<file path="src/rtl/dtw_pkg.sv">
// Purpose: shared types for the DTW reference streamer (FSM states, per-sample tags).
// Latency: n/a (types only).
// Backpressure: n/a.
package dtw_pkg;

  typedef enum logic [1:0] {
    ST_IDLE  = 2'd0,
    ST_ISSUE = 2'd1,
    ST_DRAIN = 2'd2
  } dtw_state_t;

  // Tags travel with each read through the in-flight pipe and the skid FIFO.
  typedef struct packed {
    logic last_pass;
    logic last_job;
  } smp_tag_t;

  localparam int SMP_TAG_W = $bits(smp_tag_t);

endpackage

</file>
<file path="src/rtl/dtw_ref_skid_fifo.sv">
// Purpose: small synchronous FIFO absorbing read returns ahead of the sample stream.
// Latency: push visible on the read side one cycle later (storage is registered).
// Backpressure: none of its own; producer must not push when full, pop ignored when empty.
// Ports: clk/rst_n, flush (sync clear), push/push_dat, pop/pop_dat, empty, full, count.
module dtw_ref_skid_fifo #(
  parameter int WIDTH = 18,
  parameter int DEPTH = 4
) (
  input  logic                     clk,
  input  logic                     rst_n,
  input  logic                     flush,
  input  logic                     push,
  input  logic [WIDTH-1:0]         push_dat,
  input  logic                     pop,
  output logic [WIDTH-1:0]         pop_dat,
  output logic                     empty,
  output logic                     full,
  output logic [$clog2(DEPTH):0]   count
);

  localparam int AW = $clog2(DEPTH);

  logic [WIDTH-1:0] mem [DEPTH];
  logic [AW-1:0]    wr_ptr, rd_ptr;
  logic [AW:0]      count_q;
  logic             push_ok, pop_ok;

  assign empty   = (count_q == '0);
  assign full    = (count_q == (AW+1)'(DEPTH));
  assign count   = count_q;
  assign pop_dat = mem[rd_ptr];
  assign push_ok = push & ~full;
  assign pop_ok  = pop & ~empty;

  always_ff @(posedge clk) begin
    if (push_ok) begin
      mem[wr_ptr] <= push_dat;
    end
  end

  always_ff @(posedge clk or negedge rst_n) begin
    if (!rst_n) begin
      wr_ptr  <= '0;
      rd_ptr  <= '0;
      count_q <= '0;
    end else if (flush) begin
      wr_ptr  <= '0;
      rd_ptr  <= '0;
      count_q <= '0;
    end else begin
      if (push_ok) wr_ptr <= wr_ptr + AW'(1);
      if (pop_ok)  rd_ptr <= rd_ptr + AW'(1);
      case ({push_ok, pop_ok})
        2'b10:   count_q <= count_q + (AW+1)'(1);
        2'b01:   count_q <= count_q - (AW+1)'(1);
        default: count_q <= count_q;
      endcase
    end
  end

endmodule

</file>
<file path="src/rtl/dtw_ref_streamer.sv">
// Purpose: scans reference memory 0..len-1 for num_passes passes and streams tagged samples to the PE array.
// Latency: first sample valid RD_LATENCY+1 cycles after an accepted start; then one sample/cycle.
// Backpressure: credit-limited read issue into a skid FIFO; nothing is dropped while ready is low.
// Ports: start/abort control, ref_len/num_passes job config, ref_addr/ref_data to the ref core,
//        smp_* valid/ready stream with last-of-pass/last-of-job tags, busy/done/err_not_loaded status.
module dtw_ref_streamer
  import dtw_pkg::*;
#(
  parameter int DATA_WIDTH       = 16,
  parameter int ADDR_WIDTH       = 32,
  parameter int REFMEM_PTR_WIDTH = 20,
  parameter int PASS_WIDTH       = 16,
  parameter int RD_LATENCY       = 2,
  parameter int FIFO_DEPTH       = 4
) (
  input  logic                        clk_in,
  input  logic                        rst_n_in,
  input  logic                        start_in,
  input  logic                        abort_in,
  input  logic [ADDR_WIDTH-1:0]       ref_len_in,
  input  logic [PASS_WIDTH-1:0]       num_passes_in,
  input  logic                        ref_load_done_in,
  output logic [REFMEM_PTR_WIDTH-1:0] ref_addr_out,
  input  logic [DATA_WIDTH-1:0]       ref_data_in,
  output logic [DATA_WIDTH-1:0]       smp_data_out,
  output logic                        smp_valid_out,
  input  logic                        smp_ready_in,
  output logic                        smp_last_pass_out,
  output logic                        smp_last_job_out,
  output logic                        busy_out,
  output logic                        done_out,
  output logic                        err_not_loaded_out
);

  localparam int CNT_W = $clog2(FIFO_DEPTH) + 1;
  localparam int FW    = DATA_WIDTH + SMP_TAG_W;

  dtw_state_t                  state_q, state_d;
  logic [REFMEM_PTR_WIDTH-1:0] addr_q, len_m1_q, len_lo;
  logic [PASS_WIDTH-1:0]       pass_q, passes_m1_q;
  logic [RD_LATENCY-1:0]       pipe_vld_q;
  smp_tag_t                    pipe_tag_q [RD_LATENCY];
  logic                        done_q, err_q;
  logic                        issue, load, done_d, err_set, err_clr;
  logic                        last_pass_now, last_job_now;
  logic [CNT_W-1:0]            inflight, fifo_cnt;
  logic                        credit_ok;
  logic                        fifo_push, fifo_pop, fifo_empty, fifo_full;
  logic [FW-1:0]               fifo_dout;
  smp_tag_t                    out_tag;
  logic                        unused_len_hi;

  // Only the low pointer bits of the length address the reference memory.
  assign len_lo        = ref_len_in[REFMEM_PTR_WIDTH-1:0];
  assign unused_len_hi = ^ref_len_in[ADDR_WIDTH-1:REFMEM_PTR_WIDTH];

  assign last_pass_now = (addr_q == len_m1_q);
  assign last_job_now  = last_pass_now && (pass_q == passes_m1_q);

  always_comb begin
    inflight = '0;
    for (int i = 0; i < RD_LATENCY; i++) begin
      inflight = inflight + CNT_W'(pipe_vld_q[i]);
    end
  end

  // Reserve a FIFO slot for every read still in the memory pipe, so a return can never find it full.
  assign credit_ok = ({1'b0, fifo_cnt} + {1'b0, inflight}) < (CNT_W+1)'(FIFO_DEPTH);

  always_comb begin
    state_d = state_q;
    issue   = 1'b0;
    load    = 1'b0;
    done_d  = 1'b0;
    err_set = 1'b0;
    err_clr = 1'b0;
    case (state_q)
      ST_IDLE: begin
        if (start_in && !abort_in) begin
          if (!ref_load_done_in) begin
            err_set = 1'b1;
          end else begin
            err_clr = 1'b1;
            if (len_lo == '0 || num_passes_in == '0) begin
              done_d = 1'b1;
            end else begin
              load    = 1'b1;
              state_d = ST_ISSUE;
            end
          end
        end
      end
      ST_ISSUE: begin
        if (credit_ok) begin
          issue = 1'b1;
          if (last_job_now) state_d = ST_DRAIN;
        end
      end
      ST_DRAIN: begin
        if (inflight == '0 && fifo_empty) begin
          state_d = ST_IDLE;
          done_d  = 1'b1;
        end
      end
      default: state_d = ST_IDLE;
    endcase
    if (abort_in) begin
      state_d = ST_IDLE;
      issue   = 1'b0;
      done_d  = 1'b0;
    end
  end

  always_ff @(posedge clk_in or negedge rst_n_in) begin
    if (!rst_n_in) state_q <= ST_IDLE;
    else           state_q <= state_d;
  end

  always_ff @(posedge clk_in or negedge rst_n_in) begin
    if (!rst_n_in) begin
      addr_q      <= '0;
      len_m1_q    <= '0;
      pass_q      <= '0;
      passes_m1_q <= '0;
      pipe_vld_q  <= '0;
      for (int i = 0; i < RD_LATENCY; i++) pipe_tag_q[i] <= '0;
      done_q      <= 1'b0;
      err_q       <= 1'b0;
    end else begin
      done_q <= done_d;
      if (err_set)      err_q <= 1'b1;
      else if (err_clr) err_q <= 1'b0;

      // Address advances only after an issue, and not after the job's final read,
      // so it keeps showing the last issued address once the job is done.
      if (load) begin
        addr_q      <= '0;
        pass_q      <= '0;
        len_m1_q    <= len_lo - REFMEM_PTR_WIDTH'(1);
        passes_m1_q <= num_passes_in - PASS_WIDTH'(1);
      end else if (issue && !last_job_now) begin
        if (last_pass_now) begin
          addr_q <= '0;
          pass_q <= pass_q + PASS_WIDTH'(1);
        end else begin
          addr_q <= addr_q + REFMEM_PTR_WIDTH'(1);
        end
      end

      if (abort_in) begin
        pipe_vld_q <= '0;
      end else begin
        pipe_vld_q[0] <= issue;
        for (int i = 1; i < RD_LATENCY; i++) pipe_vld_q[i] <= pipe_vld_q[i-1];
      end
      pipe_tag_q[0] <= '{last_pass: last_pass_now, last_job: last_job_now};
      for (int i = 1; i < RD_LATENCY; i++) pipe_tag_q[i] <= pipe_tag_q[i-1];
    end
  end

  assign fifo_push = pipe_vld_q[RD_LATENCY-1] & ~abort_in;
  assign fifo_pop  = smp_valid_out & smp_ready_in;

  dtw_ref_skid_fifo #(
    .WIDTH (FW),
    .DEPTH (FIFO_DEPTH)
  ) u_fifo (
    .clk      (clk_in),
    .rst_n    (rst_n_in),
    .flush    (abort_in),
    .push     (fifo_push),
    .push_dat ({pipe_tag_q[RD_LATENCY-1], ref_data_in}),
    .pop      (fifo_pop),
    .pop_dat  (fifo_dout),
    .empty    (fifo_empty),
    .full     (fifo_full),
    .count    (fifo_cnt)
  );

  a_no_overflow: assert property (@(posedge clk_in) disable iff (!rst_n_in) !(fifo_push && fifo_full));

  assign out_tag            = smp_tag_t'(fifo_dout[FW-1:DATA_WIDTH]);
  assign smp_valid_out      = ~fifo_empty;
  assign smp_data_out       = smp_valid_out ? fifo_dout[DATA_WIDTH-1:0] : '0;
  assign smp_last_pass_out  = smp_valid_out & out_tag.last_pass;
  assign smp_last_job_out   = smp_valid_out & out_tag.last_job;
  assign ref_addr_out       = addr_q;
  assign busy_out           = (state_q == ST_ISSUE) || (state_q == ST_DRAIN);
  assign done_out           = done_q;
  assign err_not_loaded_out = err_q;

endmodule

</file>
<file path="config.mk">
export PLATFORM = asap7
export DESIGN_NAME = dtw_ref_streamer
export DESIGN_NICKNAME = d
export VERILOG_FILES = /design/src/rtl/dtw_pkg.sv /design/src/rtl/dtw_ref_skid_fifo.sv /design/src/rtl/dtw_ref_streamer.sv
export SDC_FILE = /design/constraint.sdc
export NUM_CORES = 1
export LEC_CHECK = 0
export ABC_AREA = 0
export BUFFER_PORTS_ARGS = -buffer_cell BUFx2_ASAP7_75t_R
export CORE_ASPECT_RATIO = 1.5
export CORE_UTILIZATION = 40
export CORNER = TC
export CTS_CLUSTER_SIZE = 16
export DETAILED_ROUTE_END_ITERATION = 8
export GPL_TIMING_DRIVEN = 0
export HOLD_SLACK_MARGIN = 5.0
export PLACE_DENSITY_LB_ADDON = 0.08
export SLEW_MARGIN = 20
export SYNTH_ARGS = -nofsm -noshare
export SYNTH_HDL_FRONTEND = slang
export SYNTH_SLANG_ARGS = --single-unit
export TNS_END_PERCENT = 50
</file>
<file path="constraint.sdc">
# times in ps, capacitances in fF
create_clock -name clk_in -period 470 [get_ports clk_in]
set_clock_uncertainty 10 [all_clocks]
set_input_delay 94 -clock clk_in [delete_from_list [all_inputs] [get_ports clk_in]]
set_output_delay 94 -clock clk_in [all_outputs]
set_load 1 [all_outputs]
</file>
; ---- Word-level counts from Yosys, hierarchy flattened
; Memory sizes are Yosys's and may differ from the RTL's.
; Cells that the tools add are included.
[word_totals]
regBits = 89
mem_bits_rw = 72
n_memories = 1
latchBits = 0
romBits = 0
input_bits = 70
[classes]
div_mod_pow = 0
muxes = 45
reduce_logical = 21
order_cmp = 1
n_eq_ne = 13
shifts = 0
addsub = 10
bitwise_logic = 9
n_mul = 0
[mem_list]
columns = memory, depth, word_bits, read_ports, rd_ports_with_merged_regs, wr, line_no
row1 = u_fifo.mem, 4, 18, 1, 0, 1, dtw_ref_skid_fifo.sv:23  ; logic [WIDTH-1:0] mem [DEPTH];
[ops]
columns = op, count
row1 = two-way mux 16 bit, 4
row2 = two-way mux 20 bit, 3
row3 = two-way mux 2 bit, 12
row4 = two-way mux 1 bit, 22
row5 = "adder 20 x 1 -> 20 bit, second input constant", 1
row6 = == test 20 bit, 1
row7 = zero test 20 bit, 1
row8 = "subtractor 20 x 1 -> 20 bit, second input constant", 1
row9 = "inequality test 3 bit, second input constant", 6
row10 = "adder 16 x 1 -> 16 bit, second input constant", 1
row11 = == test 16 bit, 1
row12 = zero test 16 bit, 1
row13 = "subtractor 16 x 1 -> 16 bit, second input constant", 1
row14 = nonzero test 2 bit, 5
row15 = bitwise AND 1 bit, 6
row16 = zero test 3 bit, 2
row17 = case mux 2 bit (3 select lines), 1
row18 = case mux 3 bit (2 select lines), 1
row19 = AND reduction 6 bit, 1
row20 = "adder 2 x 1 -> 2 bit, second input constant", 2
row21 = adder 3 x 2 -> 4 bit, 1
row22 = "== test 2 x 1 -> 1 bit, second input constant", 2
row23 = "== test 2 bit, second input constant", 2
row24 = logical AND 1 bit, 4
row25 = other kinds (13), 17

; ---- Depth between registers and ports, before layout
[logic_depth]
ltp_word = 9
mapped_depth = 10
depth_no_buf = 7

; ---- By module
; Synthesis repeated with hierarchy kept, for this count alone.
[hier_totals]
hier_cells = 972
area_unflattened_um2 = 130.258
[by_module_without_submodules]
columns = module, cells_each, area_each_um2, instances, seq_area_each_um2
row1 = dtw_ref_streamer, 529, 75.291, 1, 31.085
row2 = dtw_ref_skid_fifo, 443, 54.967, 1, 23.649

; ---- Least setup slack after synthesis
; OpenSTA, ideal clock, no wires.
[synth_path]
path_kind = input to register
startpoint = input port ref_len_in[3]
endpoint = register addr_q[10], in the netlist ref_addr_out[10]
arrival_ps = 418.8
path_slack_ps = 16.5
cell_stages = 9
path_buffers = 2
path_cell_list = OR4x1 OR5x1 OR3x1 BUFx3 AOI22x1 AOI211x1 BUFx6f OA31x2 NOR3x2
[synth_via]
elab_chain_cells = 7
elab_cells_between_ends = 8
[synth_rtl]
columns = item, line_no
row1 = "start, declared", dtw_ref_streamer.sv:20  ; input logic [ADDR_WIDTH-1:0] ref_len_in,
row2 = zero test 20 bit (*), dtw_ref_streamer.sv:84  ; if (len_lo == '0 || num_passes_in == '0) begin
row3 = logical OR 1 bit (*), dtw_ref_streamer.sv:84
row4 = two-way mux 1 bit (*), dtw_ref_streamer.sv:84
row5 = two-way mux 1 bit (*), dtw_ref_streamer.sv:80  ; if (!ref_load_done_in) begin
row6 = two-way mux 1 bit (*), dtw_ref_streamer.sv:79  ; if (start_in && !abort_in) begin
row7 = two-way mux 1 bit (*), dtw_ref_streamer.sv:77  ; case (state_q)
row8 = two-way mux 20 bit or nonzero test 2 bit (tied branches), --
row9 = "end signal, assigned", dtw_ref_streamer.sv:146  ; addr_q <= addr_q + REFMEM_PTR_WIDTH'(1);
row10 = "end, declared", dtw_ref_streamer.sv:39  ; logic [REFMEM_PTR_WIDTH-1:0] addr_q, len_m1_q, len_lo;
; Every way passes the cells marked *; elsewhere a longest branch is shown, timed or not.
; A chain may end at the register's enable or synchronous reset.

; ---- Final worst setup path
[layout_path]
startpoint = input port ref_len_in[1]
endpoint = register addr_q[10], in the netlist ref_addr_out[10]
; The elaborated chain is that of the path after synthesis.

==> flow_summary.yaml <==
floorplan:
  die_height_um: 23.84
  dieWidth_um: 16.56
  fp.dieArea_um2: 394.8
  rows: 80
  core_area_um2: 313.8
  start_util_pct: 40.54
  io_pins: 112
sta:
  final-setup-viol-count: 0
  period_share_pct: 95.45
  final-hold-violation-count: 0
  tightestPinTransition_ps: 100.8
  hold_slack_ps: 18.55
  drv_slew: 0
  fmax_mhz: 2229
  min_period_ps: 448.6
  rsz0062_at_grt: "false"
  relSlewSlack_pct: 68.51
worst_setup_path:
  critPathMaxFanout: 10
  r2r_setup_slack_ps: 55
  cp.arrival_ps: 490
  setup.worst_path.end_class: "register"
  startpoint_type: "input pin"
  worstPathRequired_ps: 511
  crit_type: "input pin to register"
placement:
  gp_congestion: 0.5666
  dpl_cell_area_um2: 143.8
  place_hpwl_um: 2154
  port_buffers: 98
power:
  p_total_mw: 1.135
  combPwrFrac_pct: 19.2
  swShare_pct: 26.60
  power.internal_uw: 832.9
  ir_drop_v: 0.003431
  switchingPower_uw: 301.9
  pwr-share-seq_pct: 39.7
  leakagePower_nw: 121.9
  power.share.clock_pct: 41.0
  p_per_area_nw_per_um2: 7520
detailed_routing:
  drcViolationCount: 0
  via_count: 8731
  ant_nets: 0
  firstDrtPassIters: 4
  m4_length_um: 154
  drt_wl_total_um: 2777
  wl_per_cell_um: 2.115
  drt-m2-wl_um: 1011
  wl_m3_um: 1542
  first_iter_violations: 150
  vias_per_cell: 6.650
clock_network:
  htreeDepth: 4
  cts.path.max_buffers: 2
  path_clk_slew_ps: 12
  cts.sinks: 161
  clk_latency_ps: 80
  cts-root-buf: "BUFx8"
  cts_tree: "built"
  cts_buffers: 17
synthesis:
  yosysWarningCount: 1
  synthesis.instances: 932
  ys_seq_area_share_pct: 43.03
  netlist_area_um2: 127.2
  yosys.cell_types.count: 36
  syn_area_per_cell_um2: 0.1365
  ys_seq_elements: 161
layout:
  syn2layout_area_growth_pct: 18.64
  regArea_um2: 54.73
  fin_nets: 1211
  filler_cell_count: 1710
  final_common_cell: "BUFx2"
  multi_input_area_um2: 64.50
  final_cell_mix: "BUFx2 (147), AO21x1 (102), INVx1 (98), DFFASRHQNx1 (89), TIEHIx1 (89)"
  final_core_util_pct: 48.10
  layout-drive-gt1-share_pct: 33.82
  final_area_um2: 150.9
  n_antenna_cell: 0
global_route:
  grt_use_total_pct: 8.734
  grt_pass1_wl_um: 4322
  top_usage_layer: "M3"
  grt_pass1_vias: 8139
  grt_max_degree: 33
  grtUsagem3_pct: 20.01
  use_m2_pct: 17.37
  use_m4_pct: 2.104
  gr-total-overflow: 0
worst_hold_path:
  hold_path.class: "input pin to async pin"
run:
  cap_violations: 0
outcome:
  status: "completed"
-- final timing paths --
check / from / end / cells past startpoint
setup / recovery: ref_len_in[1] / ref_addr_out[10]$_DFFE_PN0P_ / 10
hold / removal: rst_n_in / len_m1_q[12]$_DFFE_PN0P_ / 2
setup reg to reg: pass_q[2]$_DFFE_PN0P_ / pass_q[15]$_DFFE_PN0P_ / 7
hold reg to reg: pipe_tag_q[2]$_DFF_PN0_ / pipe_tag_q[0]$_DFF_PN0_ / 1
max in group asynchronous: rst_n_in / pass_q[1]$_DFFE_PN0P_ / 4
min in group clk_in: abort_in / state_q[1]$_DFFE_PN0P_ / 2
-- Yosys cell counts --
library cell / n / area [µm²]
AND2x2: 29 / 2.537
AND3x1: 33 / 2.887
AND3x2: 2 / 0.2041
AND4x1: 9 / 0.9185
AND5x1: 4 / 0.4666
AO211x2: 1 / 0.2333
AO21x1: 102 / 8.923
AO22x1: 1 / 0.1312
AO31x2: 2 / 0.4666
AO32x1: 5 / 0.5832
AOI211x1: 1 / 0.1750
AOI21x1: 24 / 2.799
AOI22x1: 3 / 0.4374
BUFx2: 45 / 3.281
BUFx3: 3 / 0.2624
BUFx6f: 1 / 0.1458
DFFASRHQNx1: 89 / 33.74
DFFHQNx1: 72 / 21.00
INVx1: 97 / 4.243
MAJx2: 1 / 0.1312
NAND2x1: 79 / 6.911
NOR2x1: 73 / 6.386
NOR3x1: 2 / 0.3208
NOR3x2: 1 / 0.2916
OA211x2: 47 / 5.482
OA21x2: 54 / 5.511
OA31x2: 2 / 0.4374
OAI21x1: 19 / 2.216
OAI22x1: 1 / 0.1458
OR2x2: 14 / 1.225
OR3x1: 31 / 2.712
OR4x1: 19 / 1.939
OR5x1: 9 / 1.050
TIEHIx1: 1 / 0.04374
XNOR2x2: 38 / 6.094
XOR2x2: 18 / 2.887
-- power groups by stage --
stage	logic [mW]	clock network [mW]	registers, mW
2_1_floorplan	0.172	0	0.453
3_3_place_gp	0.216	0	0.459
3_5_place_dp	0.219	0	0.459
4_1_cts	0.220	0.472	0.452
5_1_grt	0.231	0.485	0.454
6_report	0.218	0.465	0.451
-- what timing repair did --
item	in CTS	in global routing
resized for setup	0	1
hold buffers	1	0
endpoints found under the hold margin	9	0
setup buffers	0	0
setup endpoints to repair	0	9
-- logic make-up (layout without fill, tap and decap cells) --
family                     after synthesis  count (layout)  synth area share, %
and+or+nand+nor                        305             305                21.89
AOI/OAI and AO/OA                      262             262                21.65
DFF                                    161             161                43.03
buffers and inverters                  146             279                6.235
xor gates and xnor gates                56              56                7.060
adders and majority gates                1               1               0.1032
other                                    1              89              0.03438
-- worst max-delay path, stage by stage --
cell	delay, ps
BUFx2	21
OR4x1	56
OR5x1	66
OR3x1	36
BUFx3	27
AOI22x1	33
AOI211x1	63
BUFx6f	43
OA31x2	31
NOR3x2	14
-- metal layers --
layer / vias up / part of all wire (%)
M7: - / 0
M6: 0 / 0
M5: 0 / 2.5
M4: 52 / 5.5
M3: 317 / 56
M2: 4880 / 36
M1: 3482 / -
-- sequential cells by signal, indices dropped and copies added (netlist names) --
signal	flops
pass_q	16
state_q	2
len_m1_q	20
u_fifo.mem	72
u_fifo.wr_ptr	2
pipe_vld_q	2
passes_m1_q	16
pipe_tag_q	4
ref_addr_out	20
done_out	1
u_fifo.count	3
u_fifo.rd_ptr	2
err_not_loaded_out	1
-- through the flow --
stage               TNS (ps)  setup slack, ps  cells
finish                     0            21.38   1313
global route               0            7.828   1313
CTS                        0            5.516   1313
detailed placement    -986.8           -64.07   1281
global placement       -1019           -65.61   1278
floorplan                  0            16.47   1020
-- cell type report --
class / instances / share of cell area (%)
Tap cell: 160 / 3.091
Inverter: 97 / 2.821
Clock buffer: 26 / 4.425
Sequential cell: 161 / 36.27
Tie cell: 89 / 2.579
Timing Repair Buffer: 102 / 5.429
Multi-Input combinational cell: 624 / 42.74
Buffer: 49 / 2.444
Clock inverter: 5 / 0.2029
Power figures use the tool's default switching activity.
